<file path="src/rtl/alarm_pkg.sv">
// alarm_pkg: shared widths, state encodings and field-wrap helper for the alarm sequencer
package alarm_pkg;
    localparam int HR_W  = 5;
    localparam int MIN_W = 6;
    localparam int SEC_W = 6;
    localparam int CNT_W = 10;
    localparam logic [5:0] HR_MAX  = 6'd23;
    localparam logic [5:0] MIN_MAX = 6'd59;
    localparam logic [2:0] ST_IDLE    = 3'b000;
    localparam logic [2:0] ST_ARMED   = 3'b001;
    localparam logic [2:0] ST_SET_MIN = 3'b010;
    localparam logic [2:0] ST_SET_HR  = 3'b011;
    localparam logic [2:0] ST_RING    = 3'b100;
    localparam logic [2:0] ST_SNOOZE  = 3'b101;
    typedef enum logic [2:0] {
        IDLE    = ST_IDLE,
        ARMED   = ST_ARMED,
        SET_MIN = ST_SET_MIN,
        SET_HR  = ST_SET_HR,
        RING    = ST_RING,
        SNOOZE  = ST_SNOOZE
    } state_t;
    // one up/down step of a time field, wrapping between 0 and lim; up+down together cancel
    function automatic logic [5:0] wrap_step(input logic [5:0] v, input logic [5:0] lim, input logic up, input logic dn);
        return (up & ~dn) ? ((v == lim) ? 6'd0 : v + 6'd1) :
               (dn & ~up) ? ((v == 6'd0) ? lim : v - 6'd1) : v;
    endfunction
endpackage

</file>
<file path="src/rtl/alarm_control_if.sv">
// alarm_control_if: button pulses, running time and alarm status outputs of the alarm sequencer
interface alarm_control_if;
    import alarm_pkg::*;
    logic             i_set;
    logic             i_up;
    logic             i_down;
    logic             i_left;
    logic             i_right;
    logic             i_sec_pulse;
    logic [HR_W-1:0]  i_hr;
    logic [MIN_W-1:0] i_min;
    logic [SEC_W-1:0] i_sec;
    logic [HR_W-1:0]  o_alarm_hr;
    logic [MIN_W-1:0] o_alarm_min;
    logic             o_armed;
    logic             o_ring;
    logic             o_set_min;
    logic             o_set_hr;
    logic             o_snoozing;
    modport master (
        output i_set, i_up, i_down, i_left, i_right, i_sec_pulse, i_hr, i_min, i_sec,
        input  o_alarm_hr, o_alarm_min, o_armed, o_ring, o_set_min, o_set_hr, o_snoozing
    );
    modport slave (
        input  i_set, i_up, i_down, i_left, i_right, i_sec_pulse, i_hr, i_min, i_sec,
        output o_alarm_hr, o_alarm_min, o_armed, o_ring, o_set_min, o_set_hr, o_snoozing
    );
endinterface

</file>
<file path="src/rtl/alarm_sec_countdown.sv">
// alarm_sec_countdown: loadable seconds down-counter; o_done flags the tick that takes it from 1 to 0
module alarm_sec_countdown
    import alarm_pkg::*;
(
    input  logic             i_clk,
    input  logic             i_rstn,
    input  logic             i_load,
    input  logic [CNT_W-1:0] i_load_val,
    input  logic             i_run,
    input  logic             i_tick,
    output logic             o_done
);
    logic [CNT_W-1:0] r_cnt;
    assign o_done = i_run & i_tick & (r_cnt == CNT_W'(1));
    // load wins over counting; the counter holds at zero
    always_ff @(posedge i_clk or negedge i_rstn) begin
        if (!i_rstn)
            r_cnt <= '0;
        else if (i_load)
            r_cnt <= i_load_val;
        else if (i_run & i_tick & (r_cnt != '0))
            r_cnt <= r_cnt - CNT_W'(1);
    end
endmodule

</file>
<file path="src/rtl/alarm_control.sv">
// alarm_control: alarm time editor, match trigger, ring auto-stop and snooze (snooze built only with ALARM_SNOOZE_EN)
module alarm_control
    import alarm_pkg::*;
#(
    parameter int RING_SECS   = 60,
    parameter int SNOOZE_SECS = 300,
    parameter int MAX_SNOOZE  = 3
) (
    input  logic            i_clk,
    input  logic            i_rstn,
    alarm_control_if.slave  bus
);
    if (RING_SECS < 1 || RING_SECS > 255 || SNOOZE_SECS < 1 || SNOOZE_SECS > 1023 ||
        MAX_SNOOZE < 0 || MAX_SNOOZE > 7) begin : g_bad_cfg
        $error("alarm_control: parameter out of range");
    end
    state_t           r_state, w_state_n;
    logic [HR_W-1:0]  r_hr, w_hr_n;
    logic [MIN_W-1:0] r_min, w_min_n;
    logic [2:0]       r_snz, w_snz_n;
    logic             r_armed, r_ring, r_set_min, r_set_hr, r_snoozing;
    logic             w_load, w_done, w_trig, w_rlud, w_swap;
    logic [CNT_W-1:0] w_load_val;
    logic [5:0]       w_min_step, w_hr_step;
    assign w_trig     = bus.i_sec_pulse & (bus.i_hr == r_hr) & (bus.i_min == r_min) & (bus.i_sec == '0);
    assign w_rlud     = bus.i_up | bus.i_down | bus.i_left | bus.i_right;
    assign w_swap     = bus.i_left ^ bus.i_right;
    assign w_min_step = wrap_step(r_min, MIN_MAX, bus.i_up, bus.i_down);
    assign w_hr_step  = wrap_step({1'b0, r_hr}, HR_MAX, bus.i_up, bus.i_down);
    alarm_sec_countdown u_cnt (
        .i_clk      (i_clk),
        .i_rstn     (i_rstn),
        .i_load     (w_load),
        .i_load_val (w_load_val),
        .i_run      ((r_state == RING) | (r_state == SNOOZE)),
        .i_tick     (bus.i_sec_pulse),
        .o_done     (w_done)
    );
    // next state and alarm registers; i_set beats trigger/timeout, which beat the rlud buttons
    always_comb begin
        w_state_n  = r_state;
        w_hr_n     = r_hr;
        w_min_n    = r_min;
        w_snz_n    = r_snz;
        w_load     = 1'b0;
        w_load_val = CNT_W'(RING_SECS);
        case (r_state)
            IDLE:  w_state_n = bus.i_set ? SET_MIN : bus.i_up ? ARMED : IDLE;
            ARMED: begin
                w_state_n = bus.i_set ? SET_MIN : w_trig ? RING : bus.i_down ? IDLE : ARMED;
                w_load    = ~bus.i_set & w_trig;
            end
            SET_MIN: begin
                w_min_n   = bus.i_set ? r_min : w_min_step;
                w_state_n = bus.i_set ? ARMED : w_swap ? SET_HR : SET_MIN;
            end
            SET_HR: begin
                w_hr_n    = bus.i_set ? r_hr : w_hr_step[HR_W-1:0];
                w_state_n = bus.i_set ? ARMED : w_swap ? SET_MIN : SET_HR;
            end
            RING: begin
                if (bus.i_set || w_done) begin
                    w_state_n = ARMED;
                    w_snz_n   = '0;
                end else if (w_rlud) begin
`ifdef ALARM_SNOOZE_EN
                    if (r_snz < 3'(MAX_SNOOZE)) begin
                        w_state_n  = SNOOZE;
                        w_load     = 1'b1;
                        w_load_val = CNT_W'(SNOOZE_SECS);
                        w_snz_n    = r_snz + 3'd1;
                    end else begin
                        w_state_n = ARMED;
                        w_snz_n   = '0;
                    end
`else
                    w_state_n = ARMED;
                    w_snz_n   = '0;
`endif
                end
            end
`ifdef ALARM_SNOOZE_EN
            SNOOZE: begin
                if (bus.i_set) begin
                    w_state_n = ARMED;
                    w_snz_n   = '0;
                end else if (w_done) begin
                    w_state_n = RING;
                    w_load    = 1'b1;
                end
            end
`endif
            default: w_state_n = IDLE;
        endcase
    end
    // state, alarm time and outputs all registered from the next-state decode
    always_ff @(posedge i_clk or negedge i_rstn) begin
        if (!i_rstn) begin
            r_state    <= IDLE;
            r_hr       <= '0;
            r_min      <= '0;
            r_snz      <= '0;
            r_armed    <= 1'b0;
            r_ring     <= 1'b0;
            r_set_min  <= 1'b0;
            r_set_hr   <= 1'b0;
            r_snoozing <= 1'b0;
        end else begin
            r_state    <= w_state_n;
            r_hr       <= w_hr_n;
            r_min      <= w_min_n;
            r_snz      <= w_snz_n;
            r_armed    <= w_state_n inside {ARMED, RING, SNOOZE};
            r_ring     <= w_state_n == RING;
            r_set_min  <= w_state_n == SET_MIN;
            r_set_hr   <= w_state_n == SET_HR;
            r_snoozing <= w_state_n == SNOOZE;
        end
    end
    assign bus.o_alarm_hr  = r_hr;
    assign bus.o_alarm_min = r_min;
    assign bus.o_armed     = r_armed;
    assign bus.o_ring      = r_ring;
    assign bus.o_set_min   = r_set_min;
    assign bus.o_set_hr    = r_set_hr;
`ifdef ALARM_SNOOZE_EN
    assign bus.o_snoozing  = r_snoozing;
`else
    assign bus.o_snoozing  = 1'b0;
`endif
endmodule
</file>
<file path="src/flat_wrapper.sv">
// flat-port wrapper written by rule: the top's interface ports become plain ports
module alarm_control_flat import alarm_pkg::*;
#(
    parameter int RING_SECS   = 60,
    parameter int SNOOZE_SECS = 300,
    parameter int MAX_SNOOZE  = 3
)
  (i_clk, i_rstn, bus_i_set, bus_i_up, bus_i_down, bus_i_left, bus_i_right, bus_i_sec_pulse, bus_i_hr, bus_i_min, bus_i_sec, bus_o_alarm_hr, bus_o_alarm_min, bus_o_armed, bus_o_ring, bus_o_set_min, bus_o_set_hr, bus_o_snoozing);
  alarm_control_if bus_i ();
  input  logic i_clk;
  input  logic i_rstn;
  input wire logic [$bits(bus_i.i_set)-1:0] bus_i_set;
  input wire logic [$bits(bus_i.i_up)-1:0] bus_i_up;
  input wire logic [$bits(bus_i.i_down)-1:0] bus_i_down;
  input wire logic [$bits(bus_i.i_left)-1:0] bus_i_left;
  input wire logic [$bits(bus_i.i_right)-1:0] bus_i_right;
  input wire logic [$bits(bus_i.i_sec_pulse)-1:0] bus_i_sec_pulse;
  input wire logic [$bits(bus_i.i_hr)-1:0] bus_i_hr;
  input wire logic [$bits(bus_i.i_min)-1:0] bus_i_min;
  input wire logic [$bits(bus_i.i_sec)-1:0] bus_i_sec;
  output wire logic [$bits(bus_i.o_alarm_hr)-1:0] bus_o_alarm_hr;
  output wire logic [$bits(bus_i.o_alarm_min)-1:0] bus_o_alarm_min;
  output wire logic [$bits(bus_i.o_armed)-1:0] bus_o_armed;
  output wire logic [$bits(bus_i.o_ring)-1:0] bus_o_ring;
  output wire logic [$bits(bus_i.o_set_min)-1:0] bus_o_set_min;
  output wire logic [$bits(bus_i.o_set_hr)-1:0] bus_o_set_hr;
  output wire logic [$bits(bus_i.o_snoozing)-1:0] bus_o_snoozing;
  assign bus_i.i_set = bus_i_set;
  assign bus_i.i_up = bus_i_up;
  assign bus_i.i_down = bus_i_down;
  assign bus_i.i_left = bus_i_left;
  assign bus_i.i_right = bus_i_right;
  assign bus_i.i_sec_pulse = bus_i_sec_pulse;
  assign bus_i.i_hr = bus_i_hr;
  assign bus_i.i_min = bus_i_min;
  assign bus_i.i_sec = bus_i_sec;
  assign bus_o_alarm_hr = bus_i.o_alarm_hr;
  assign bus_o_alarm_min = bus_i.o_alarm_min;
  assign bus_o_armed = bus_i.o_armed;
  assign bus_o_ring = bus_i.o_ring;
  assign bus_o_set_min = bus_i.o_set_min;
  assign bus_o_set_hr = bus_i.o_set_hr;
  assign bus_o_snoozing = bus_i.o_snoozing;
  alarm_control #(.RING_SECS(RING_SECS), .SNOOZE_SECS(SNOOZE_SECS), .MAX_SNOOZE(MAX_SNOOZE)) u_core (.i_clk(i_clk), .i_rstn(i_rstn), .bus(bus_i));
endmodule
</file>
<file path="config.mk">
export PLATFORM = ihp-sg13g2
export DESIGN_NAME = alarm_control_flat
export DESIGN_NICKNAME = d
export VERILOG_FILES = /design/src/rtl/alarm_pkg.sv /design/src/rtl/alarm_control_if.sv /design/src/rtl/alarm_sec_countdown.sv /design/src/rtl/alarm_control.sv /design/src/flat_wrapper.sv
export SDC_FILE = /design/constraint.sdc
export NUM_CORES = 1
export LEC_CHECK = 0
export BUFFER_PORTS_ARGS = -buffer_cell sg13g2_buf_2
export CORE_ASPECT_RATIO = 1.25
export CORE_MARGIN = 20
export CORE_UTILIZATION = 43
export CTS_CLUSTER_SIZE = 6
export DETAILED_ROUTE_END_ITERATION = 10
export PLACE_DENSITY = 0.7
export SLEW_MARGIN = 10
export SYNTH_ARGS = -nofsm -noshare
export SYNTH_HDL_FRONTEND = slang
export SYNTH_SLANG_ARGS = --single-unit
</file>
<file path="constraint.sdc">
create_clock -name i_clk -period 1.3 [get_ports i_clk]
set_clock_uncertainty 0.1 [all_clocks]
set_input_delay 0.065 -clock i_clk [delete_from_list [all_inputs] [get_ports i_clk]]
set_output_delay 0.065 -clock i_clk [all_outputs]
set_load 0.02 [all_outputs]
</file>
==> flow_summary.toml, run 1 <==
[clock_network]
cts_made_buffers = 5
htreeDepth = 2
clk_latency_ps = 200
root_buffer = "buf_4"
tritoncts = "done"
path_clk_slew_ps = 50
clock_sinks = 27
cts.path.max_buffers = 2

[hold_path]
hold_depth = 3
hold_path.class = "in -> reg"
hold_start = "bus_i_set"
hold_path_end = "u_core.r_state[1]$_DFF_PN0_"

[critical_path]
crit_start = "u_core.bus.o_alarm_min[0]$_DFFE_PN0P_"
crit_buf_inv = 1
path_cells = "xnor2_1 -> nand4_1 -> nor4_2 -> buf_2 -> nand2_2 -> a221oi_1"
r2r_start = "u_core.bus.o_alarm_min[0]$_DFFE_PN0P_"
required_ps = 1260
regToRegEndpoint = "u_core.u_cnt.r_cnt[4]$_DFFE_PN0P_"
cp_slowest_stage_delay_ps = 210
crit_fanout = 4
endpoint_kind = "flip-flop"
crit_family = "simple AND/OR/NAND/NOR gates"
startpoint_type = "flip-flop"
arrival_ps = 1170
reg2reg_depth = 6
worstSetupPathType = "reg -> reg"
worst_path_max_delay_cell = "dfrbpq_1"
regToRegSetupSlack_ps = 90

[global_routing]
grt_pass1_vias = 1690
grt_max_degree = 9
grt_pass1_wl_mm = 10.5
antenna_found_initial = 0
gr-total-overflow = 0
grt_usage = 0.0570

[placed_design]
place_inst = 273
placed_cell_area_um2 = 3690
hpwl_mm = 5.40
gp_congestion = 0.568
pre_cts_ws_ps = 52.7
portBuffers = 39

[final_layout]
num_antenna_cells = 0
fin_cells = 280
design_area_um2 = 3800
nNetsFinal = 306
final_common_cell = "buf_2"
area_growth_pct = 15.1
seq_area_um2 = 1330
nFillCells = 457
layout_common_cells = "buf_2, buf_1, dfrbpq_1"
drive_above_1_share = 0.204
multi_input_area_um2 = 1750

[routing]
ant_nets = 0
via_per_inst = 5.92
num_vias = 1657
wirelength_mm = 6.63
drt_iter0_markers = 78
drc_errors = 0
wl_per_cell_um = 23.7
firstDrtPassIters = 4

[power_and_ir_drop]
power_frac_comb = 0.361
p_sw_frac = 0.305
p_per_area_nw_per_um2 = 775
p_sw_uw = 898
internal_power_uw = 2050
ir_worst_vdd_mv = 5.42
pwr-share-clk = 0.110
p_leak_uw = 0.234
seqPwrFrac = 0.529

[synthesis]
synth_seq_cells = 27
synth.top_cells.by_area = "dfrbpq_1, xnor2_1, o21ai_1"
syn_inst = 217
syn_nets = 242
seq_area_frac_synth = 0.401
synth_cell_types = 33
ys.flop_type = "dfrbpq_1"
synth.largest_area_cell = "dfrbpq_1"
synth_warnings = 1
avgSynthCellArea_um2 = 15.2
synth_top_area_frac = 0.401
syn-cell-area_um2 = 3300

[timing]
finalSetupViolCount = 0
slew_headroom = 0.877
fin_ws_ps = 92.3
drv_slew = 0
fin_crit_sh = 0.929
finalCriticalPeriod_ps = 1210
hold_ws_ps = 32.6
worst_slew_pin_slew_ps = 308
drv_fanout = 0
hold_viol_final = 0
max_clock_freq_mhz = 828
setup_tns_ps = 0
grt_setup_unrepaired = "no"

[floorplanning]
core_um2 = 7350
fp.dieH_um = 138
io_pins = 41
die_w_um = 118
tap_cells = 0
fp-row-count = 25
dieArea_um2 = 16300
start_util = 0.449

[job]
drv_cap = 0

[run_status]
status = "complete, no violations"
power by group through the flow:
stage	combinational, uW	clock [uW]	sequential (uW)
4_1_cts	1060	337	1550
6_report	1060	324	1560
5_1_grt	1170	362	1580
3_5_place_dp	1060	0	1570
3_3_place_gp	1050	0	1560
2_1_floorplan	631	0	1690
final cells by class:
| cell class | count | share of cell area |
|---|---|---|
| clock buffer | 5 | 0.0191 |
| tie | 1 | 0.00191 |
| timing repair buffer | 69 | 0.155 |
| clock inverter | 1 | 0.00143 |
| inverter | 10 | 0.0143 |
| multi-input combinational | 167 | 0.459 |
| sequential | 27 | 0.349 |
timing repair:
action	in CTS	in global routing
resized for setup	0	7
hold endpoints to repair	2	0
endpoints found under the setup margin	0	7
setup buffers	0	0
hold buffers	1	0
logic make-up after synthesis:
logic type | after synthesis | synth area share
flops | 27 | 0.401
mux | 3 | 0.0165
other cells | 1 | 0.00220
buf+inv | 22 | 0.0709
simple gates | 101 | 0.290
compound gates | 41 | 0.124
xor+xnor | 22 | 0.0967
worst register-to-register path, delay by kind of cell, from the launching register on:
family                 cells  stage delay (ps)
buffers and inverters      1              120
AO/OA/AOI/OAI              1              140
XOR/XNOR                   1              110
AND/OR/NAND/NOR            3              390
flip-flops                 1              210
synth_stat cells, types with 2 or more instances:
master / n
nor3_1: 9
buf_2: 2
a221oi_1: 2
mux2_1: 3
nand3_1: 8
nor2b_1: 11
xor2_1: 2
a21o_1: 3
or4_1: 2
buf_1: 4
xnor2_1: 20
o21ai_1: 19
or2_1: 2
nor4_1: 8
nor2_1: 20
a21oi_1: 11
inv_1: 10
nor4_2: 2
nand4_1: 3
and3_1: 6
buf_8: 5
a22oi_1: 5
nand2_1: 12
nand2b_1: 7
or3_1: 2
dfrbpq_1: 27
and2_1: 6
state kept, by name, summed over array words and instances (netlist names):
name,count
u_core.bus.o_alarm_hr,5
u_core.bus.o_alarm_min,6
u_core.bus.o_armed,1
u_core.bus.o_ring,1
u_core.bus.o_set_hr,1
u_core.bus.o_set_min,1
u_core.r_state,2
u_core.u_cnt.r_cnt,10
how the worst max path moves through the flow:
stage	endpoint	slack [ps]	cells past startpoint
global route	u_core.u_cnt.r_cnt[5]$_DFFE_PN0P_	2	6
CTS	u_core.bus.o_alarm_min[5]$_DFFE_PN0P_	60	7
detailed placement	u_core.bus.o_alarm_min[3]$_DFFE_PN0P_	50	6
finish	u_core.u_cnt.r_cnt[4]$_DFFE_PN0P_	90	6
global placement	u_core.bus.o_alarm_min[5]$_DFFE_PN0P_	60	7
floorplan	u_core.bus.o_armed$_DFF_PN0_	50	7
per-stage QoR:
stage                     utilization  power [uW]
after floorplan                     -        2320
after global placement          0.502        2610
after detailed placement        0.502        2620
after CTS                       0.515        2950
after global routing            0.517        3110
final                           0.517        2940
per-layer routing:
metal / wire length [um] / track usage / part of all wire / vias to the layer above
Metal1: - / - / - / 899
Metal2: 3600 / 0.147 / 0.54 / 725
Metal3: 2870 / 0.0884 / 0.43 / 33
Metal4: 161 / 0 / 0.024 / 0
Metal5: 0 / 0 / 0 / -
Power figures use the tool's default switching activity.
==> inputs of run 2 (changes only) <==
--- a/config.mk
+++ b/config.mk
@@ -11,7 +11,7 @@
 export CORE_UTILIZATION = 43
 export CTS_CLUSTER_SIZE = 6
 export DETAILED_ROUTE_END_ITERATION = 10
-export PLACE_DENSITY = 0.7
+export PLACE_DENSITY = 0.62
 export SLEW_MARGIN = 10
 export SYNTH_ARGS = -nofsm -noshare
 export SYNTH_HDL_FRONTEND = slang
==> flow_summary.toml, run 2 (synthesis gave the netlist of run 1 again) <==
[critical_path]
regToRegSetupSlack_ps = 110
endpoint_kind = "flip-flop"
cp_num_cells = 6
regToRegEndpoint = "u_core.u_cnt.r_cnt[5]$_DFFE_PN0P_"
arrival_ps = 1150
r2r_start = "u_core.bus.o_alarm_hr[0]$_DFFE_PN0P_"
crit_buf_inv = 1
cp_slowest_stage_delay_ps = 220
reg2reg_depth = 6
required_ps = 1260
crit_fanout = 5
worstSetupPathType = "reg -> reg"
crit_family = "simple AND/OR/NAND/NOR gates"
startpoint_type = "flip-flop"
worst_path_max_delay_cell = "dfrbpq_2"
crit_start = "u_core.bus.o_alarm_hr[0]$_DFFE_PN0P_"
path_cells = "xnor2_1 -> nand4_1 -> nor4_2 -> buf_1 -> nand2_2 -> a221oi_1"
crit_path_end = "u_core.u_cnt.r_cnt[5]$_DFFE_PN0P_"

[final_layout]
area_growth_pct = 14.2
fin_cells = 279
design_area_um2 = 3770
regMostFlops = "u_core.u_cnt.r_cnt"
drive_above_1_share = 0.190
largest_reg_flops = 10
layout_common_cells = "buf_2, buf_1, dfrbpq_1"
num_antenna_cells = 0
final_common_cell = "buf_2"
nNetsFinal = 305

[clock_network]
path_clk_slew_ps = 50
htreeDepth = 2
clock_sinks = 27
ctsResizeCount = 0
clk_latency_ps = 200
root_buffer = "buf_4"
cts.path.max_buffers = 2
cts_made_buffers = 5
postCtsSetupBuffers = 0
tritoncts = "done"
holdBufCountCts = 0

[global_routing]
grt_max_degree = 9
antenna_found_initial = 0
grt_pass1_vias = 1688
grt_pass1_wl_mm = 10.3
gr-total-overflow = 0
grt_usage = 0.0560

[placed_design]
gp_congestion = 0.562
portBuffers = 39
placed_cell_area_um2 = 3690
hpwl_mm = 5.27
pre_cts_ws_ps = 53.9
place_inst = 273

[routing]
wl_metal4_um = 115
ant_nets = 0
dr.max_layer_used = "Metal4"
num_vias = 1661
drc_errors = 0
metal2_length_mm = 3.50
wl_per_cell_um = 23.2
wl_metal3_mm = 2.86
firstDrtPassIters = 4
via_per_inst = 5.95
drt_iter0_markers = 135
wirelength_mm = 6.48

[floorplanning]
start_util = 0.449
die_w_um = 118
fp.dieH_um = 138
fp-row-count = 25
tap_cells = 0
io_pins = 41
core_um2 = 7350
dieArea_um2 = 16300

[timing]
setup_tns_ps = 0
max_clock_freq_mhz = 842
finalCriticalPeriod_ps = 1190
hold_ws_ps = 7.99
drv_slew = 0
hold_viol_final = 0
drv_fanout = 0
grt_setup_unrepaired = "no"
worst_slew_pin_slew_ps = 304
finalSetupViolCount = 0
fin_crit_sh = 0.913
fin_ws_ps = 113
slew_headroom = 0.879

[hold_path]
hold_path.class = "in -> async"

[power_and_ir_drop]
power_frac_comb = 0.360
internal_power_uw = 2040
p_per_area_nw_per_um2 = 776
ir_worst_vdd_mv = 8.61
seqPwrFrac = 0.530
p_sw_frac = 0.303
p_leak_uw = 0.237
pwr-share-clk = 0.110
p_sw_uw = 886

[run_status]
status = "complete, no violations"

[job]
drv_cap = 0
run 2: changes by cell type in the layout (fill, tap and decap cells not counted):
cell,previous run,this run
dfrbpq_1,24,25
dlygate4sd3_1,1,0
buf_2,43,41
dfrbpq_2,3,2
nor3_2,1,0
nor3_1,8,9
buf_1,25,27
run 2: stage by stage:
stage / total power [uW] / util
floorplan: 2320 / -
global placement: 2610 / 0.502
detailed placement: 2620 / 0.502
CTS: 2940 / 0.513
global route: 3090 / 0.513
finish: 2930 / 0.513
run 2: per-layer routing:
metal,up-vias,track usage
Metal2,743,0.141
Metal3,20,0.0891
Metal5,-,0
Metal4,0,0
Metal1,898,-
run 2: power groups by stage:
| stage | logic, uW | clock network (uW) | registers [uW] |
|---|---|---|---|
| 6_report | 1050 | 323 | 1550 |
| 5_1_grt | 1160 | 355 | 1570 |
| 4_1_cts | 1060 | 332 | 1550 |
| 3_5_place_dp | 1050 | 0 | 1560 |
| 3_3_place_gp | 1050 | 0 | 1560 |
| 2_1_floorplan | 631 | 0 | 1690 |
run 2: worst min-delay path by stage:
stage                                            from                               endpoint  slack [ps]  cells after the start
floorplan                                      i_rstn   u_core.bus.o_alarm_hr[0]$_DFFE_PN0P_          60                      0
global placement    u_core.u_cnt.r_cnt[9]$_DFFE_PN0P_      u_core.u_cnt.r_cnt[9]$_DFFE_PN0P_         180                      2
detailed placement  u_core.u_cnt.r_cnt[9]$_DFFE_PN0P_      u_core.u_cnt.r_cnt[9]$_DFFE_PN0P_         180                      2
CTS                                            i_rstn  u_core.bus.o_alarm_min[4]$_DFFE_PN0P_           4                      1
global route                                   i_rstn  u_core.bus.o_alarm_min[4]$_DFFE_PN0P_           5                      1
finish                                         i_rstn  u_core.bus.o_alarm_min[4]$_DFFE_PN0P_           8                      1
run 2: cell type report:
cell class | instances | area (um^2)
clock buffer | 5 | 72.6
clock inverter | 1 | 5.44
fill | 443 | 3580
inverter | 10 | 54.4
multi-input combinational | 167 | 1740
sequential | 27 | 1330
tie | 1 | 7.26
timing repair buffer | 68 | 568
==> inputs of run 3 (changes only) <==
--- a/config.mk
+++ b/config.mk
@@ -8,10 +8,10 @@
 export BUFFER_PORTS_ARGS = -buffer_cell sg13g2_buf_2
 export CORE_ASPECT_RATIO = 1.25
 export CORE_MARGIN = 20
-export CORE_UTILIZATION = 43
+export CORE_UTILIZATION = 56
 export CTS_CLUSTER_SIZE = 6
 export DETAILED_ROUTE_END_ITERATION = 10
-export PLACE_DENSITY = 0.62
+export PLACE_DENSITY = 0.79
 export SLEW_MARGIN = 10
 export SYNTH_ARGS = -nofsm -noshare
 export SYNTH_HDL_FRONTEND = slang
==> flow_summary.toml, run 3 (synthesis gave the netlist of run 1 again) <==
[job]
drv_cap = 0

[floorplanning]
fp-row-count = 22
io_pins = 41
dieArea_um2 = 13700
die_w_um = 109
tap_cells = 0
start_util = 0.583
core_um2 = 5670
fp.dieH_um = 126

[critical_path]
r2r_start = "u_core.bus.o_alarm_min[3]$_DFFE_PN0P_"
startpoint_type = "flip-flop"
reg2reg_depth = 6
crit_family = "simple AND/OR/NAND/NOR gates"
crit_fanout = 4
worstSetupPathType = "reg -> reg"
required_ps = 1260
endpoint_kind = "flip-flop"
crit_buf_inv = 1
cp_slowest_stage_delay_ps = 210
regToRegEndpoint = "u_core.u_cnt.r_cnt[4]$_DFFE_PN0P_"
regToRegSetupSlack_ps = 80
worst_path_max_delay_cell = "dfrbpq_1"
path_cells = "xnor2_1 -> nand4_1 -> nor4_2 -> buf_2 -> nand2_2 -> a221oi_1"
arrival_ps = 1180

[timing]
drv_slew = 0
fin_ws_ps = 80.6
max_clock_freq_mhz = 820
fin_crit_sh = 0.938
drv_fanout = 0
hold_viol_final = 0
grt_setup_unrepaired = "no"
slew_headroom = 0.875
worst_slew_pin_slew_ps = 314
finalCriticalPeriod_ps = 1220
finalSetupViolCount = 0
setup_tns_ps = 0

[routing]
ant_nets = 0
drt_iter0_markers = 63
metal2_length_mm = 3.71
drc_errors = 0
num_vias = 1661
via_per_inst = 5.91
wl_metal4_um = 212
wirelength_mm = 6.29
wl_per_cell_um = 22.4
firstDrtPassIters = 4
dr.max_layer_used = "Metal4"
wl_metal3_mm = 2.36

[placed_design]
hpwl_mm = 5.22
pre_cts_ws_ps = 89.9
placed_cell_area_um2 = 3690
gp_congestion = 0.538
portBuffers = 39

[final_layout]
final_common_cell = "buf_2"
drive_above_1_share = 0.196
layout_common_cells = "buf_2, buf_1, dfrbpq_1"
regMostFlops = "u_core.u_cnt.r_cnt"
largest_reg_flops = 10
design_area_um2 = 3800
num_antenna_cells = 0
area_growth_pct = 15.1
nNetsFinal = 307

[clock_network]
cts_made_buffers = 5
clk_latency_ps = 200
path_clk_slew_ps = 50
htreeDepth = 2
tritoncts = "done"
clock_sinks = 27
cts.path.max_buffers = 2
root_buffer = "buf_4"

[hold_path]
hold_start = "bus_i_set"
hold_path.class = "in -> reg"
hold_path_end = "u_core.r_state[1]$_DFF_PN0_"
hold_depth = 3

[global_routing]
grt_pass1_vias = 1604
grt_max_degree = 9
grt_pass1_wl_mm = 9.98
antenna_found_initial = 0
grt_usage = 0.0652
gr-total-overflow = 0

[power_and_ir_drop]
ir_worst_vdd_mv = 5.62
p_leak_uw = 0.133
p_per_area_nw_per_um2 = 763

[run_status]
status = "complete, no violations"
## run 3: changes by cell type in the layout (fill, tap and decap cells not counted)
cell / before / now
buf_1: 27 / 28
dlygate4sd3_1: 0 / 1
and2_1: 6 / 5
and2_2: 0 / 1
nor2b_2: 0 / 1
nor2b_1: 11 / 10
## run 3: area by class of cell
class	instances	area [um^2]
fillers	301	1870
tie cells	1	7.26
clock inverters	1	5.44
multi-input cells	167	1740
clock buffers	5	72.6
repair buffers	70	591
flip-flops and latches	27	1330
inverters	10	54.4
## run 3: worst reg2reg max path, stage delays in order (launching register included)
cell	delay [ps]
dfrbpq_1	210
xnor2_1	100
nand4_1	140
nor4_2	170
buf_2	120
nand2_2	70
a221oi_1	150
## run 3: power breakdown
group          total (uW)  internal, uW  switching [uW]
Clock                 323           145             178
Combinational        1030           448             577
Sequential           1550          1440             117
Total                2900          2030             872
## run 3: how the worst max path moves through the flow
stage | slack, ps | endpoint | startpoint | depth (start not counted)
2_1_floorplan | 50 | u_core.bus.o_armed$_DFF_PN0_ | u_core.bus.o_alarm_hr[0]$_DFFE_PN0P_ | 7
3_3_place_gp | 120 | u_core.bus.o_alarm_hr[4]$_DFFE_PN0P_ | bus_i_up | 7
3_5_place_dp | 90 | u_core.u_cnt.r_cnt[4]$_DFFE_PN0P_ | u_core.bus.o_alarm_hr[3]$_DFFE_PN0P_ | 6
4_1_cts | 70 | u_core.u_cnt.r_cnt[4]$_DFFE_PN0P_ | u_core.bus.o_alarm_hr[3]$_DFFE_PN0P_ | 6
5_1_grt | 3 | u_core.u_cnt.r_cnt[5]$_DFFE_PN0P_ | u_core.bus.o_alarm_min[1]$_DFFE_PN0P_ | 6
6_report | 80 | u_core.u_cnt.r_cnt[4]$_DFFE_PN0P_ | u_core.bus.o_alarm_min[3]$_DFFE_PN0P_ | 6
## run 3: timing repair
item                                   4_1_cts  5_1_grt
hold buffers                                 1        0
gates resized for setup                      0        5
setup buffers                                0        1
endpoints found under the hold margin        2        0
setup endpoints to repair                    0        3
## run 3: metrics by stage
step                instances   util  power [uW]  hold slack, ps
floorplan                 217      -        2320            62.0
global placement          273  0.651        2580             190
detailed placement        273  0.651        2600             193
CTS                       280  0.667        2920            19.5
global route              281  0.671        3050            43.5
finish                    281  0.671        2900            24.0
## run 3: metal layers
metal,vias up,global-route usage
Metal2,722,0.187
Metal4,0,0
Metal3,37,0.0882
Metal1,902,-
Metal5,-,0
